[src/rtl/muldiv_pkg.sv]
// Shared types and helpers for the iterative RV32M multiply/divide unit.
// Op codes follow funct3 so the decoder can pass its field straight through.
package muldiv_pkg;

  typedef enum logic [2:0] {
    OP_MUL    = 3'd0,
    OP_MULH   = 3'd1,
    OP_MULHSU = 3'd2,
    OP_MULHU  = 3'd3,
    OP_DIV    = 3'd4,
    OP_DIVU   = 3'd5,
    OP_REM    = 3'd6,
    OP_REMU   = 3'd7
  } muldiv_op_e;

  typedef enum logic [1:0] {IDLE, CALC, FIX, DONE} state_e;

  function automatic logic is_signed_a(muldiv_op_e op);
    return op inside {OP_MULH, OP_MULHSU, OP_DIV, OP_REM};
  endfunction

  function automatic logic is_signed_b(muldiv_op_e op);
    return op inside {OP_MULH, OP_DIV, OP_REM};
  endfunction

  // Divide-class ops share funct3[2]; REM/REMU additionally share funct3[1].
  function automatic logic is_div(muldiv_op_e op);
    return op[2];
  endfunction

  function automatic logic is_rem(muldiv_op_e op);
    return op[2] & op[1];
  endfunction

endpackage

[src/rtl/muldiv_addsub.sv]
// Shared W-bit adder/subtractor; carry=1 on subtract means a >= b (no borrow).
module muldiv_addsub #(
  parameter int W = 33
) (
  input  logic [W-1:0] a,
  input  logic [W-1:0] b,
  input  logic         sub,
  output logic [W-1:0] sum,
  output logic         carry
);

  assign {carry, sum} = {1'b0, a} + {1'b0, (sub ? ~b : b)} + {{W{1'b0}}, sub};

endmodule

[src/rtl/muldiv_unit.sv]
// Iterative RV32M multiply/divide: shift-add multiply, restoring divide, one bit per clock.
// Division by zero and signed overflow can short-circuit straight to DONE.
module muldiv_unit
  import muldiv_pkg::*;
#(
  parameter int XLEN      = 32,
  parameter bit FAST_ZERO = 1'b1
) (
  input  logic            clk,
  input  logic            rst_n,
  input  logic            in_valid,
  output logic            in_ready,
  input  logic [2:0]      in_op,
  input  logic [XLEN-1:0] in_a,
  input  logic [XLEN-1:0] in_b,
  input  logic            kill,
  output logic            out_valid,
  input  logic            out_ready,
  output logic [XLEN-1:0] out_result,
  output logic            out_zero
);

  localparam int CNT_W = $clog2(XLEN + 1);
  localparam logic [XLEN-1:0] MIN_NEG = {1'b1, {(XLEN-1){1'b0}}};

  state_e          state;
  muldiv_op_e      op_q;
  logic [XLEN-1:0] hi, lo, opb;
  logic            neg_res;
  logic [CNT_W-1:0] cnt;

  assign in_ready = (state == IDLE);

  // Request decode: magnitudes, sign of the final result and fast-path detection.
  muldiv_op_e      req_op;
  logic            sa, sb, b_zero, ovf, fast, req_neg;
  logic [XLEN-1:0] mag_a, mag_b, fast_result;

  assign req_op = muldiv_op_e'(in_op);
  assign sa     = is_signed_a(req_op) & in_a[XLEN-1];
  assign sb     = is_signed_b(req_op) & in_b[XLEN-1];
  assign mag_a  = sa ? -in_a : in_a;
  assign mag_b  = sb ? -in_b : in_b;
  assign b_zero = (in_b == '0);
  assign ovf    = is_signed_b(req_op) && is_div(req_op) && (in_a == MIN_NEG) && (&in_b);
  assign fast   = FAST_ZERO && is_div(req_op) && (b_zero || ovf);

  // NOTE: every always_comb output gets a default first so no path can infer a latch.
  always_comb begin
    fast_result = '0;
    if (b_zero) fast_result = is_rem(req_op) ? in_a : '1;
    else        fast_result = is_rem(req_op) ? '0 : in_a;
  end

  // Quotient keeps the all-ones divide-by-zero answer even when the dividend is negative.
  always_comb begin
    req_neg = sa ^ sb;
    if (is_rem(req_op))      req_neg = sa;
    else if (is_div(req_op)) req_neg = (sa ^ sb) && !b_zero;
  end

  // One adder serves both loops: add multiplicand to the high half, or trial-subtract divisor.
  logic [XLEN:0] as_a, as_sum;
  logic          as_carry;

  assign as_a = is_div(op_q) ? {hi, lo[XLEN-1]} : {1'b0, hi};

  muldiv_addsub #(.W(XLEN + 1)) u_addsub (
    .a     (as_a),
    .b     ({1'b0, opb}),
    .sub   (is_div(op_q)),
    .sum   (as_sum),
    .carry (as_carry)
  );

  logic [2*XLEN-1:0] prod_s;
  logic [XLEN-1:0]   fix_result;

  assign prod_s = neg_res ? -{hi, lo} : {hi, lo};

  always_comb begin
    fix_result = '0;
    unique case (op_q)
      OP_MUL:                      fix_result = prod_s[XLEN-1:0];
      OP_MULH, OP_MULHSU, OP_MULHU: fix_result = prod_s[2*XLEN-1:XLEN];
      OP_DIV, OP_DIVU:             fix_result = neg_res ? -lo : lo;
      OP_REM, OP_REMU:             fix_result = neg_res ? -hi : hi;
      default:                     fix_result = '0;
    endcase
  end

  // NOTE: sequential state uses non-blocking assignments so every register samples pre-edge values.
  always_ff @(posedge clk or negedge rst_n) begin
    if (!rst_n) begin
      state      <= IDLE;
      op_q       <= OP_MUL;
      hi         <= '0;
      lo         <= '0;
      opb        <= '0;
      neg_res    <= 1'b0;
      cnt        <= '0;
      out_valid  <= 1'b0;
      out_result <= '0;
      out_zero   <= 1'b1;
    end else begin
      unique case (state)
        IDLE: if (in_valid && !kill) begin
          op_q    <= req_op;
          neg_res <= req_neg;
          cnt     <= '0;
          hi      <= '0;
          lo      <= is_div(req_op) ? mag_a : mag_b;
          opb     <= is_div(req_op) ? mag_b : mag_a;
          if (fast) begin
            out_result <= fast_result;
            out_zero   <= (fast_result == '0);
            out_valid  <= 1'b1;
            state      <= DONE;
          end else begin
            state <= CALC;
          end
        end
        CALC: if (kill) begin
          state <= IDLE;
        end else begin
          if (is_div(op_q)) begin
            hi <= as_carry ? as_sum[XLEN-1:0] : as_a[XLEN-1:0];
            lo <= {lo[XLEN-2:0], as_carry};
          end else if (lo[0]) begin
            {hi, lo} <= {as_sum, lo[XLEN-1:1]};
          end else begin
            {hi, lo} <= {1'b0, hi, lo[XLEN-1:1]};
          end
          cnt <= cnt + CNT_W'(1);
          if (cnt == CNT_W'(XLEN - 1)) state <= FIX;
        end
        FIX: if (kill) begin
          state <= IDLE;
        end else begin
          out_result <= fix_result;
          out_zero   <= (fix_result == '0);
          out_valid  <= 1'b1;
          state      <= DONE;
        end
        DONE: if (kill || out_ready) begin
          out_valid <= 1'b0;
          state     <= IDLE;
        end
        default: state <= IDLE;
      endcase
    end
  end

endmodule

[config.mk]
export PLATFORM = asap7
export DESIGN_NAME = muldiv_unit
export DESIGN_NICKNAME = d
export VERILOG_FILES = /design/src/rtl/muldiv_pkg.sv /design/src/rtl/muldiv_addsub.sv /design/src/rtl/muldiv_unit.sv
export SDC_FILE = /design/constraint.sdc
export NUM_CORES = 1
export LEC_CHECK = 0
export BUFFER_PORTS_ARGS = -buffer_cell BUFx2_ASAP7_75t_R
export CORE_ASPECT_RATIO = 1.25
export CORE_MARGIN = 2.5
export CORE_UTILIZATION = 30
export CORNER = TC
export CTS_CLUSTER_DIAMETER = 25
export DETAILED_ROUTE_END_ITERATION = 12
export PLACE_DENSITY = 0.6
export SYNTH_ARGS = -nofsm -noshare
export SYNTH_HDL_FRONTEND = slang
export SYNTH_HIERARCHICAL = 1
export SYNTH_MINIMUM_KEEP_SIZE = 0
export SYNTH_SLANG_ARGS = --single-unit
[constraint.sdc]
# times in ps, capacitances in fF
create_clock -name clk -period 767 [get_ports clk]
set_input_delay 153.4 -clock clk [delete_from_list [all_inputs] [get_ports clk]]
set_output_delay 153.4 -clock clk [all_outputs]
set_load 0.5 [all_outputs]
==> results of run 1 <==
## synthesized netlist by cell type (35+ instances only)
cell type,number,area (µm²)
AND2x2,132,11.5
AND3x1,89,7.79
AND4x1,68,6.94
AO21x1,239,20.9
AO221x1,70,10.2
BUFx2,196,14.3
DFFASRHQNx1,142,53.8
INVx1,179,7.83
NAND2x1,230,20.1
NOR2x1,64,5.60
OA211x2,187,21.8
OA21x2,153,15.6
OAI21x1,73,8.51
OR2x2,40,3.50
OR3x1,107,9.36
XNOR2x2,165,26.5
XOR2x2,35,5.61
## cells in the final DEF, fill, tap and decap left out, types with 8 or more instances in the layout
cell type,count
OA21x2,153
AND3x1,89
OR3x1,107
OAI21x1,73
AOI211x1,8
OR2x2,40
BUFx3,22
OR5x1,16
INVx1,176
DFFASRHQNx1,142
OR4x1,24
XOR2x2,35
AO221x1,69
AND4x1,68
AOI22x1,9
AO32x1,32
NOR2x1,64
BUFx2,105
NAND3x1,17
TIEHIx1,142
NAND2x1,230
AND5x1,25
XNOR2x2,165
AND2x2,132
AOI21x1,32
AO31x2,17
AO21x1,239
BUFx16f,16
AOI221x1,8
OA211x2,187
## area by class of cell
cell class                 instances  area share, %
inverter                         180           2.63
clock buffer                      19           1.88
tie                              145           2.08
multi-input combinational       1888           68.3
sequential                       142           17.7
timing repair buffer             134           3.49
clock inverter                    13          0.949
tap                              316           3.03
## per-stage QoR
stage / worst slack (ps) / hold slack [ps] / power, mW
floorplan: 2.71 / 54.8 / 2.42
global placement: 104 / 57.9 / 2.73
detailed placement: 99.7 / 57.4 / 2.73
CTS: 98.1 / 57.1 / 3.03
global route: 78.2 / 59.1 / 3.14
finish: 94.5 / 57.3 / 3.04
## how the worst max path moves through the flow
stage | start | endpoint | slack (ps)
floorplan | op_q[2] | hi[27] | 3
global placement | in_b[0] | out_zero | 104
detailed placement | in_b[0] | out_zero | 100
CTS | op_q[2] | hi[27] | 98
global route | op_q[2] | hi[27] | 78
finish | op_q[2] | hi[2] | 95
## state kept, by name (all words and copies together), names as in the netlist, 2 cells and up
register	cells
out_result	32
state	2
lo	32
hi	32
opb	32
op_q	3
cnt	6
## cell families (layout without fill, tap and decap cells)
group | after synthesis | in the layout | share of synthesized area [%]
AO/OA/AOI/OAI | 859 | 859 | 34.5
XOR/XNOR | 201 | 201 | 11.3
adder cells (fa/ha/maj) | 7 | 7 | 0.348
buffers and inverters | 385 | 346 | 8.13
flip-flops | 142 | 142 | 18.9
other | 2 | 145 | 0.0307
AND/OR/NAND/NOR | 821 | 821 | 26.7
## worst reg2reg max path: stages, from the launching register on
cell         delay, ps
DFFASRHQNx1         79
BUFx6f              65
NAND2x1             64
OA21x2              38
XNOR2x2             49
AND3x1              22
AO21x1              27
AND2x2              28
AND2x2              24
AO221x1             27
OR2x2               27
AO221x2             36
BUFx6f              37
OA211x2             83
OR3x1               32
OAI21x1              9
## layer usage
layer	GRT usage (%)	vias up	part of all wire, %
M3	18.3	1584	54
M5	2.16	2	3.4
M4	1.98	175	9.4
M2	16.4	13805	33
M1	-	8790	-
M6	0	2	0
M7	0.146	-	0.20
## where the power goes
part / switching [mW] / internal (mW) / total, mW
Clock: 0.121 / 0.169 / 0.290
Sequential: 0.156 / 0.336 / 0.493
Combinational: 1.18 / 1.08 / 2.26
==> flow_metrics.py, run 1 <==
metrics = {
    "outcome": {
        "status": "finished, final reports clean",
    },
    "min_path": {
        "hp-class": "reg2reg",
        "holdPathEnd": "out_result[21]",
        "holdPathStages": 1,
        "hold_start": "out_result[21]",
    },
    "timing": {
        "maxSlewHeadroom_pct": 19.4,
        "period_minus_slack_ps": 672,
        "setup_tns_ps": 0,
        "period_share_pct": 87.7,
        "setup_violations": 0,
        "finClkSkew_ps": 10.0,
        "fmax_mhz": 1490,
        "worstMarginPinSlew_ps": 258,
        "rsz0062_at_grt": "false",
        "hold_viol_final": 0,
        "slew_violations": 0,
    },
    "finish": {
        "register_area_um2": 53.8,
        "final_nets": 2581,
        "fin_cells": 2837,
        "syn_to_final_growth_pct": 6.87,
        "layout-drive-gt1-share_pct": 37.1,
        "antennaDiodeCount": 0,
        "fillCellCount": 4698,
        "final_core_util_pct": 32.5,
        "finish.instance_area_um2": 304,
        "multi_input_area_um2": 208,
    },
    "floorplanning": {
        "start_util_pct": 30.5,
        "die_area_mm2": 0.00128,
        "coreArea_um2": 935,
        "rows": 126,
        "io_pins": 107,
        "dieWidth_um": 32.6,
        "die_h_um": 39.4,
    },
    "critical_path": {
        "rrSetupSlack_ps": 95,
        "crit_type": "reg2reg",
        "arrival_ps": 726,
        "path_depth": 15,
        "r2r-end": "hi[2]",
        "worstRegToRegCells": 15,
        "critPathTopFamily": "compound AO/OA/AOI/OAI gates",
        "worstPathCellList": "BUFx6f -> NAND2x1 -> OA21x2 -> XNOR2x2 -> AND3x1 -> AO21x1 -> AND2x2 -> AND2x2 -> AO221x1 -> OR2x2 -> AO221x2 -> BUFx6f -> OA211x2 -> OR3x1 -> OAI21x1",
        "max_stage_delay_ps": 79,
        "critical_path_peak_fanout": 104,
        "cp-start-kind": "flop",
        "required_ps": 821,
        "worst_path_max_delay_cell": "DFFASRHQNx1",
        "crit_buf_inv": 2,
        "end_kind": "flop",
        "r2r-start": "op_q[2]",
    },
    "global_routing": {
        "grt_pass1_wl_um": 13000,
        "gr-usage-all-layers_pct": 8.12,
        "grt_pass1_vias": 20726,
        "grt-ovfl-total": 0,
        "grt_max_degree": 105,
    },
    "detailed_routing": {
        "via_per_inst": 8.59,
        "antenna_left": 0,
        "finalWirelength_um": 9080,
        "remaining_drc_errors": 0,
        "drt_iter0_markers": 862,
        "wl_m4_um": 855,
        "avgRoutedWirePerCell_um": 3.20,
        "m2Wirelength_um": 3020,
        "vias": 24358,
        "routed-wl-m3_um": 4880,
        "drt-pass1-iter-count": 4,
    },
    "synthesis": {
        "seq_area_frac_synth_pct": 18.9,
        "mappedNetlistArea_um2": 285,
        "synth_cells": 2417,
        "yosys_warnings": 33,
        "synth_seq_cells": 142,
        "async_flop_share_pct": 100,
        "synth_cell_types": 50,
        "avgSynthCellArea_um2": 0.118,
        "synth-main-ff-cell": "DFFASRHQNx1",
    },
    "pwr": {
        "vdd_drop_max_uv": 3650,
        "power_density_mw_per_mm2": 9990,
        "p_leak_nw": 218,
    },
    "flow_run": {
        "maxCapViolations": 0,
    },
    "clocking": {
        "cts_buffer_depth": 2,
        "clock-sinks": 142,
        "clk_pin_slew_worst_paths_ps": 14,
        "cts_tree": "done",
        "ctsHtreeMaxLevel": 4,
        "cts-buffers-inserted": 17,
        "cts_setup_buffers": 0,
        "clk_latency_ps": 85,
        "cts_resized": 0,
        "ctsHoldBuffers": 0,
        "cts_root_buffer": "BUFx8",
    },
    "placed_design": {
        "place_area_um2": 296,
        "gp_congestion": 0.616,
        "dp_cells": 2805,
        "io_buffers": 106,
        "place_hpwl_um": 7170,
    },
}
No activity file was read; power rests on OpenSTA's default activity.
==> run 2, diff against run 1 <==
Settings changed: CAP_MARGIN set to 25, PLACE_DENSITY 0.6 to 0.58.
Clock period 767 ps to 850 ps, I/O delays scaled along.
==> flow_metrics.py, run 2 (synthesized netlist as in run 1, its figures left out) <==
metrics = {
    "finish": {
        "syn_to_final_growth_pct": 6.44,
        "multi_input_area_um2": 208,
        "register_area_um2": 53.8,
        "layout-drive-gt1-share_pct": 37.1,
        "final_nets": 2581,
        "fillCellCount": 4698,
        "fin_cells": 2837,
        "antennaDiodeCount": 0,
        "final_cell_mix": "239 x AO21x1, 230 x NAND2x1, 187 x OA211x2",
        "final_common_cell": "AO21x1",
    },
    "clocking": {
        "cts_setup_buffers": 0,
        "cts_tree": "done",
        "cts-buffers-inserted": 17,
        "cts_root_buffer": "BUFx8",
        "ctsHoldBuffers": 0,
        "clk_latency_ps": 83,
        "cts_buffer_depth": 2,
        "clock-sinks": 142,
        "cts_resized": 0,
        "ctsHtreeMaxLevel": 4,
        "clk_pin_slew_worst_paths_ps": 13,
    },
    "critical_path": {
        "critPathTopFamily": "compound AO/OA/AOI/OAI gates",
        "worstPathCellList": "BUFx6f -> NAND2x1 -> OA21x2 -> XNOR2x2 -> AND3x1 -> AO21x1 -> AND2x2 -> AO21x1 -> AND4x1 -> OR2x2 -> AO221x2 -> BUFx6f -> NAND2x1 -> OA211x2 -> OR3x1 -> OAI21x1",
        "required_ps": 906,
        "crit_type": "reg2reg",
        "arrival_ps": 780,
        "worst_path_max_delay_cell": "DFFASRHQNx1",
        "max_stage_delay_ps": 74,
        "critical_path_peak_fanout": 104,
        "crit_buf_inv": 2,
        "end_kind": "flop",
        "cp-start-kind": "flop",
    },
    "timing": {
        "hold_viol_final": 0,
        "period_minus_slack_ps": 724,
        "worstMarginPinSlew_ps": 301,
        "setup_violations": 0,
        "period_share_pct": 85.2,
        "fin_ws_ps": 126,
        "fmax_mhz": 1380,
        "setup_tns_ps": 0,
        "rsz0062_at_grt": "false",
        "maxSlewHeadroom_pct": 6.06,
        "slew_violations": 0,
        "finClkSkew_ps": 9.95,
    },
    "detailed_routing": {
        "drt-pass1-iter-count": 5,
        "via_per_inst": 8.69,
        "remaining_drc_errors": 0,
        "finalWirelength_um": 9360,
        "vias": 24664,
        "drt_iter0_markers": 794,
        "avgRoutedWirePerCell_um": 3.30,
        "antenna_left": 0,
    },
    "global_routing": {
        "grt_pass1_wl_um": 13200,
        "grt_max_degree": 105,
        "grt-ovfl-total": 0,
        "gr-usage-all-layers_pct": 8.32,
        "grt_pass1_vias": 20510,
    },
    "pwr": {
        "vdd_drop_max_uv": 2880,
        "power_density_mw_per_mm2": 9090,
        "p_leak_nw": 217,
    },
    "placed_design": {
        "dp_cells": 2805,
        "io_buffers": 106,
        "gp_congestion": 0.615,
        "dp_slack_ps": 156,
        "place_hpwl_um": 7330,
    },
    "floorplanning": {
        "dieWidth_um": 32.6,
        "start_util_pct": 30.5,
        "rows": 126,
        "io_pins": 107,
        "coreArea_um2": 935,
        "die_h_um": 39.4,
        "die_area_mm2": 0.00128,
    },
    "flow_run": {
        "maxCapViolations": 0,
    },
    "outcome": {
        "status": "finished, final reports clean",
    },
    "min_path": {
        "hp-class": "reg2reg",
    },
}
==> run 2: layout make-up <==
class | instances | area share (%)
tap | 316 | 3.04
multi-input combinational | 1888 | 68.5
clock buffer | 19 | 1.84
inverter | 180 | 2.63
tie | 145 | 2.09
timing repair buffer | 134 | 3.48
clock inverter | 13 | 0.625
sequential | 142 | 17.8
==> run 2: where the power goes <==
part           switching, mW  total (mW)  internal, mW
logic                   1.08        2.06         0.980
clock network          0.106       0.253         0.147
registers              0.142       0.446         0.304
total                   1.32        2.75          1.43
==> run 2: final timing paths <==
check | from | end | slack [ps] | cells after the start
setup / recovery | op_q[2] | hi[19] | 126 | 16
hold / removal | out_result[21] | out_result[21] | 58 | 1
setup reg to reg | op_q[2] | hi[19] | 126 | 16
hold reg to reg | out_result[21] | out_result[21] | 58 | 1
max in group asynchronous | rst_n | hi[27] | 573 | 2
min in group asynchronous | rst_n | out_result[22] | 108 | 1
==> run 2: stage by stage <==
| step | power (mW) | hold WS [ps] | util, % | instance area [µm²] |
|---|---|---|---|---|
| final | 2.75 | 57.6 | 32.4 | 303 |
| after global routing | 2.83 | 60.0 | 32.4 | 303 |
| after CTS | 2.73 | 57.5 | 32.4 | 303 |
| after detailed placement | 2.48 | 57.8 | 31.6 | 296 |
| after global placement | 2.48 | 57.3 | 31.6 | 296 |
| after floorplan | 2.18 | 54.8 | - | 291 |
==> run 2: metal layers <==
layer	vias to the layer above	track usage [%]	wire [µm]
M1	8790	-	-
M2	14169	17.0	3130
M3	1557	19.4	5190
M4	144	1.81	846
M5	2	1.36	188
M6	2	0.0142	1
M7	-	0.0600	7
==> run 2: worst register-to-register path: stages (launching register included) <==
cell and delay (ps):
DFFASRHQNx1 74, BUFx6f 43, NAND2x1 92, OA21x2 39
XNOR2x2 40, AND3x1 27, AO21x1 24, AND2x2 26
AO21x1 28, AND4x1 34, OR2x2 24, AO221x2 74
BUFx6f 59, NAND2x1 35, OA211x2 37, OR3x1 33
OAI21x1 10
==> run 3, diff against run 2 <==
Settings changed: ABC_AREA set to 1.
==> flow_metrics.py, run 3 <==
metrics = {
    "finish": {
        "final_core_util_pct": 32.3,
        "final_nets": 2911,
        "finish.instance_area_um2": 319,
        "final_cell_mix": "360 x NOR2x1, 341 x AO21x1, 331 x NAND2x1",
        "final_common_cell": "NOR2x1",
        "syn_to_final_growth_pct": 6.64,
        "fillCellCount": 5038,
        "fin_cells": 3177,
        "layout-drive-gt1-share_pct": 20.4,
        "antennaDiodeCount": 0,
    },
    "floorplanning": {
        "die_area_mm2": 0.00134,
        "io_pins": 107,
        "rows": 130,
        "die_h_um": 40.3,
        "dieWidth_um": 33.2,
        "start_util_pct": 30.2,
        "coreArea_um2": 989,
    },
    "clocking": {
        "clock-sinks": 142,
        "cts_tree": "done",
        "cts-buffers-inserted": 17,
        "clk_pin_slew_worst_paths_ps": 15,
        "cts_root_buffer": "BUFx8",
        "ctsHoldBuffers": 0,
        "cts_setup_buffers": 0,
        "cts_resized": 0,
        "clk_latency_ps": 91,
        "cts_buffer_depth": 2,
        "ctsHtreeMaxLevel": 4,
    },
    "critical_path": {
        "required_ps": 931,
        "end_kind": "flop",
        "worst_path_most_repeated_cell": "AO21x1",
        "critical_path_peak_fanout": 135,
        "crit_buf_inv": 2,
        "max_stage_delay_ps": 112,
        "cp-start-kind": "flop",
        "critPathTopFamily": "buffers and inverters",
        "arrival_ps": 790,
        "worst_path_max_delay_cell": "INVx1",
        "rrSetupSlack_ps": 141,
        "worstPathCellList": "BUFx6f -> NOR2x1 -> AO21x1 -> XNOR2x2 -> NOR2x2 -> NAND2x1 -> NOR2x1 -> NAND3x1 -> NAND2x1 -> AO21x1 -> INVx1 -> NOR2x1 -> AO21x1 -> AO21x1 -> OA22x2",
        "crit_type": "reg2reg",
    },
    "placed_design": {
        "place_hpwl_um": 7690,
        "dp_cells": 3145,
        "gp_congestion": 0.627,
        "place_area_um2": 312,
        "io_buffers": 106,
    },
    "pwr": {
        "vdd_drop_max_uv": 3730,
        "p_switching_mw": 1.76,
        "combinationalPowerShare_pct": 78.4,
        "p_leak_nw": 219,
        "internal_power_mw": 1.47,
        "seq_power_share_pct": 13.7,
        "swShare_pct": 54.5,
        "power_density_mw_per_mm2": 10100,
        "clkPwrFrac_pct": 7.9,
    },
    "synthesis": {
        "mappedNetlistArea_um2": 299,
        "synth_cells": 2713,
        "yosys.area.top_type_share_pct": 18.0,
        "avgSynthCellArea_um2": 0.110,
        "synth_seq_cells": 142,
        "yosysMostFrequentCell": "NOR2x1",
        "synthTopCellsByArea": "DFFASRHQNx1 18%, NOR2x1 11%, AO21x1 10%, NAND2x1 9.7%, OAI21x1 7.8%",
        "synth-main-ff-cell": "DFFASRHQNx1",
        "yosys_warnings": 33,
        "synth_area_leader_cell": "DFFASRHQNx1",
        "async_flop_share_pct": 100,
        "ys_top_cells_by_count": "360 x NOR2x1, 341 x AO21x1, 331 x NAND2x1",
        "seq_area_frac_synth_pct": 18.0,
        "synth_cell_types": 47,
    },
    "timing": {
        "period_share_pct": 83.4,
        "maxSlewHeadroom_pct": 2.85,
        "fmax_mhz": 1410,
        "period_minus_slack_ps": 709,
        "hold_viol_final": 0,
        "worstMarginPinSlew_ps": 311,
        "setup_tns_ps": 0,
        "finClkSkew_ps": 13.9,
        "slew_violations": 0,
        "setup_violations": 0,
        "rsz0062_at_grt": "false",
    },
    "outcome": {
        "status": "finished, final reports clean",
    },
    "global_routing": {
        "grt-ovfl-total": 0,
        "grt_pass1_wl_um": 13200,
        "grt_pass1_vias": 20485,
        "gr-usage-all-layers_pct": 8.17,
        "grt_max_degree": 136,
    },
    "detailed_routing": {
        "drt-pass1-iter-count": 4,
        "via_per_inst": 7.53,
        "vias": 23930,
        "remaining_drc_errors": 0,
        "antenna_left": 0,
        "finalWirelength_um": 9360,
        "avgRoutedWirePerCell_um": 2.95,
        "drt_iter0_markers": 443,
    },
    "min_path": {
        "hp-class": "reg2reg",
    },
    "flow_run": {
        "maxCapViolations": 0,
    },
}
run 3: cell count changes in the layout (fill, tap and decap cells not counted), moves of 38 or more:
cell,previous run,this run
AO221x1,69,19
OAI21x1,73,200
AO21x1,239,341
XNOR2x2,165,30
INVx1,176,316
XOR2x2,35,124
OA211x2,187,5
OR3x1,107,47
AOI21x1,32,174
NAND2x1,230,331
NOR2x1,64,360
OA21x2,153,52
AND4x1,68,10
AND3x1,89,51
run 3: worst reg2reg max path, stage by stage (launching register included):
cell,delay (ps)
DFFASRHQNx1,69
BUFx6f,79
NOR2x1,94
AO21x1,38
XNOR2x2,46
NOR2x2,26
NAND2x1,30
NOR2x1,25
NAND3x1,22
NAND2x1,17
AO21x1,29
INVx1,112
NOR2x1,44
AO21x1,29
AO21x1,21
OA22x2,25
run 3: cell type report:
cell class	instances	area, µm²	share of cell area [%]
clock buffers	17	5.31	1.66
clock inverters	15	2.19	0.685
inverters	332	14.8	4.63
multi-input cells	2077	218	68.2
flip-flops and latches	142	53.8	16.9
well taps	326	9.51	2.98
tie cells	143	6.25	1.96
repair buffers	125	9.71	3.04
run 3: worst paths after layout:
kind,startpoint,endpoint,cells past startpoint
worst max-delay path,op_q[2],lo[0],15
worst min register to register,out_valid,out_valid,1
worst max register to register,op_q[2],lo[0],15
max in group asynchronous,rst_n,opb[7],2
min in group asynchronous,rst_n,out_result[7],1
worst min-delay path,out_valid,out_valid,1
run 3: cells by family (layout without fill, tap and decap cells):
logic type	count (synthesis)	in the layout	synth area share, %
adders and majority gates	1	1	0.0682
xor gates and xnor gates	172	172	9.31
other	2	143	0.0292
DFF	142	142	18.0
AOI/OAI and AO/OA	858	858	30.4
and+or+nand+nor	1046	1046	33.0
buffers and inverters	492	489	9.29
run 3: power by group through the flow:
stage	Clock (mW)	Sequential, mW	Combinational (mW)
final	0.255	0.443	2.53
after floorplan	0	0.363	2.27
after global routing	0.264	0.448	2.64
after global placement	0	0.445	2.52
after CTS	0.256	0.441	2.53
after detailed placement	0	0.445	2.52
run 3: routing by layer:
layer | wire [µm] | global-route usage (%) | vias up
M2 | 3280 | 17.1 | 13562
M3 | 5020 | 18.4 | 1295
M4 | 761 | 1.88 | 143
M5 | 291 | 1.89 | 2
M6 | 0 | 0 | 2
M1 | - | - | 8926
M7 | 6 | 0 | -
run 3: metrics by stage:
stage          total power [mW]  hold WS (ps)  worst slack, ps
6_report                   3.23          56.9              141
5_1_grt                    3.35          59.4              135
4_1_cts                    3.23          57.3              169
3_5_place_dp               2.97          57.7              166
3_3_place_gp               2.96          56.7              174
2_1_floorplan              2.63          54.8              256
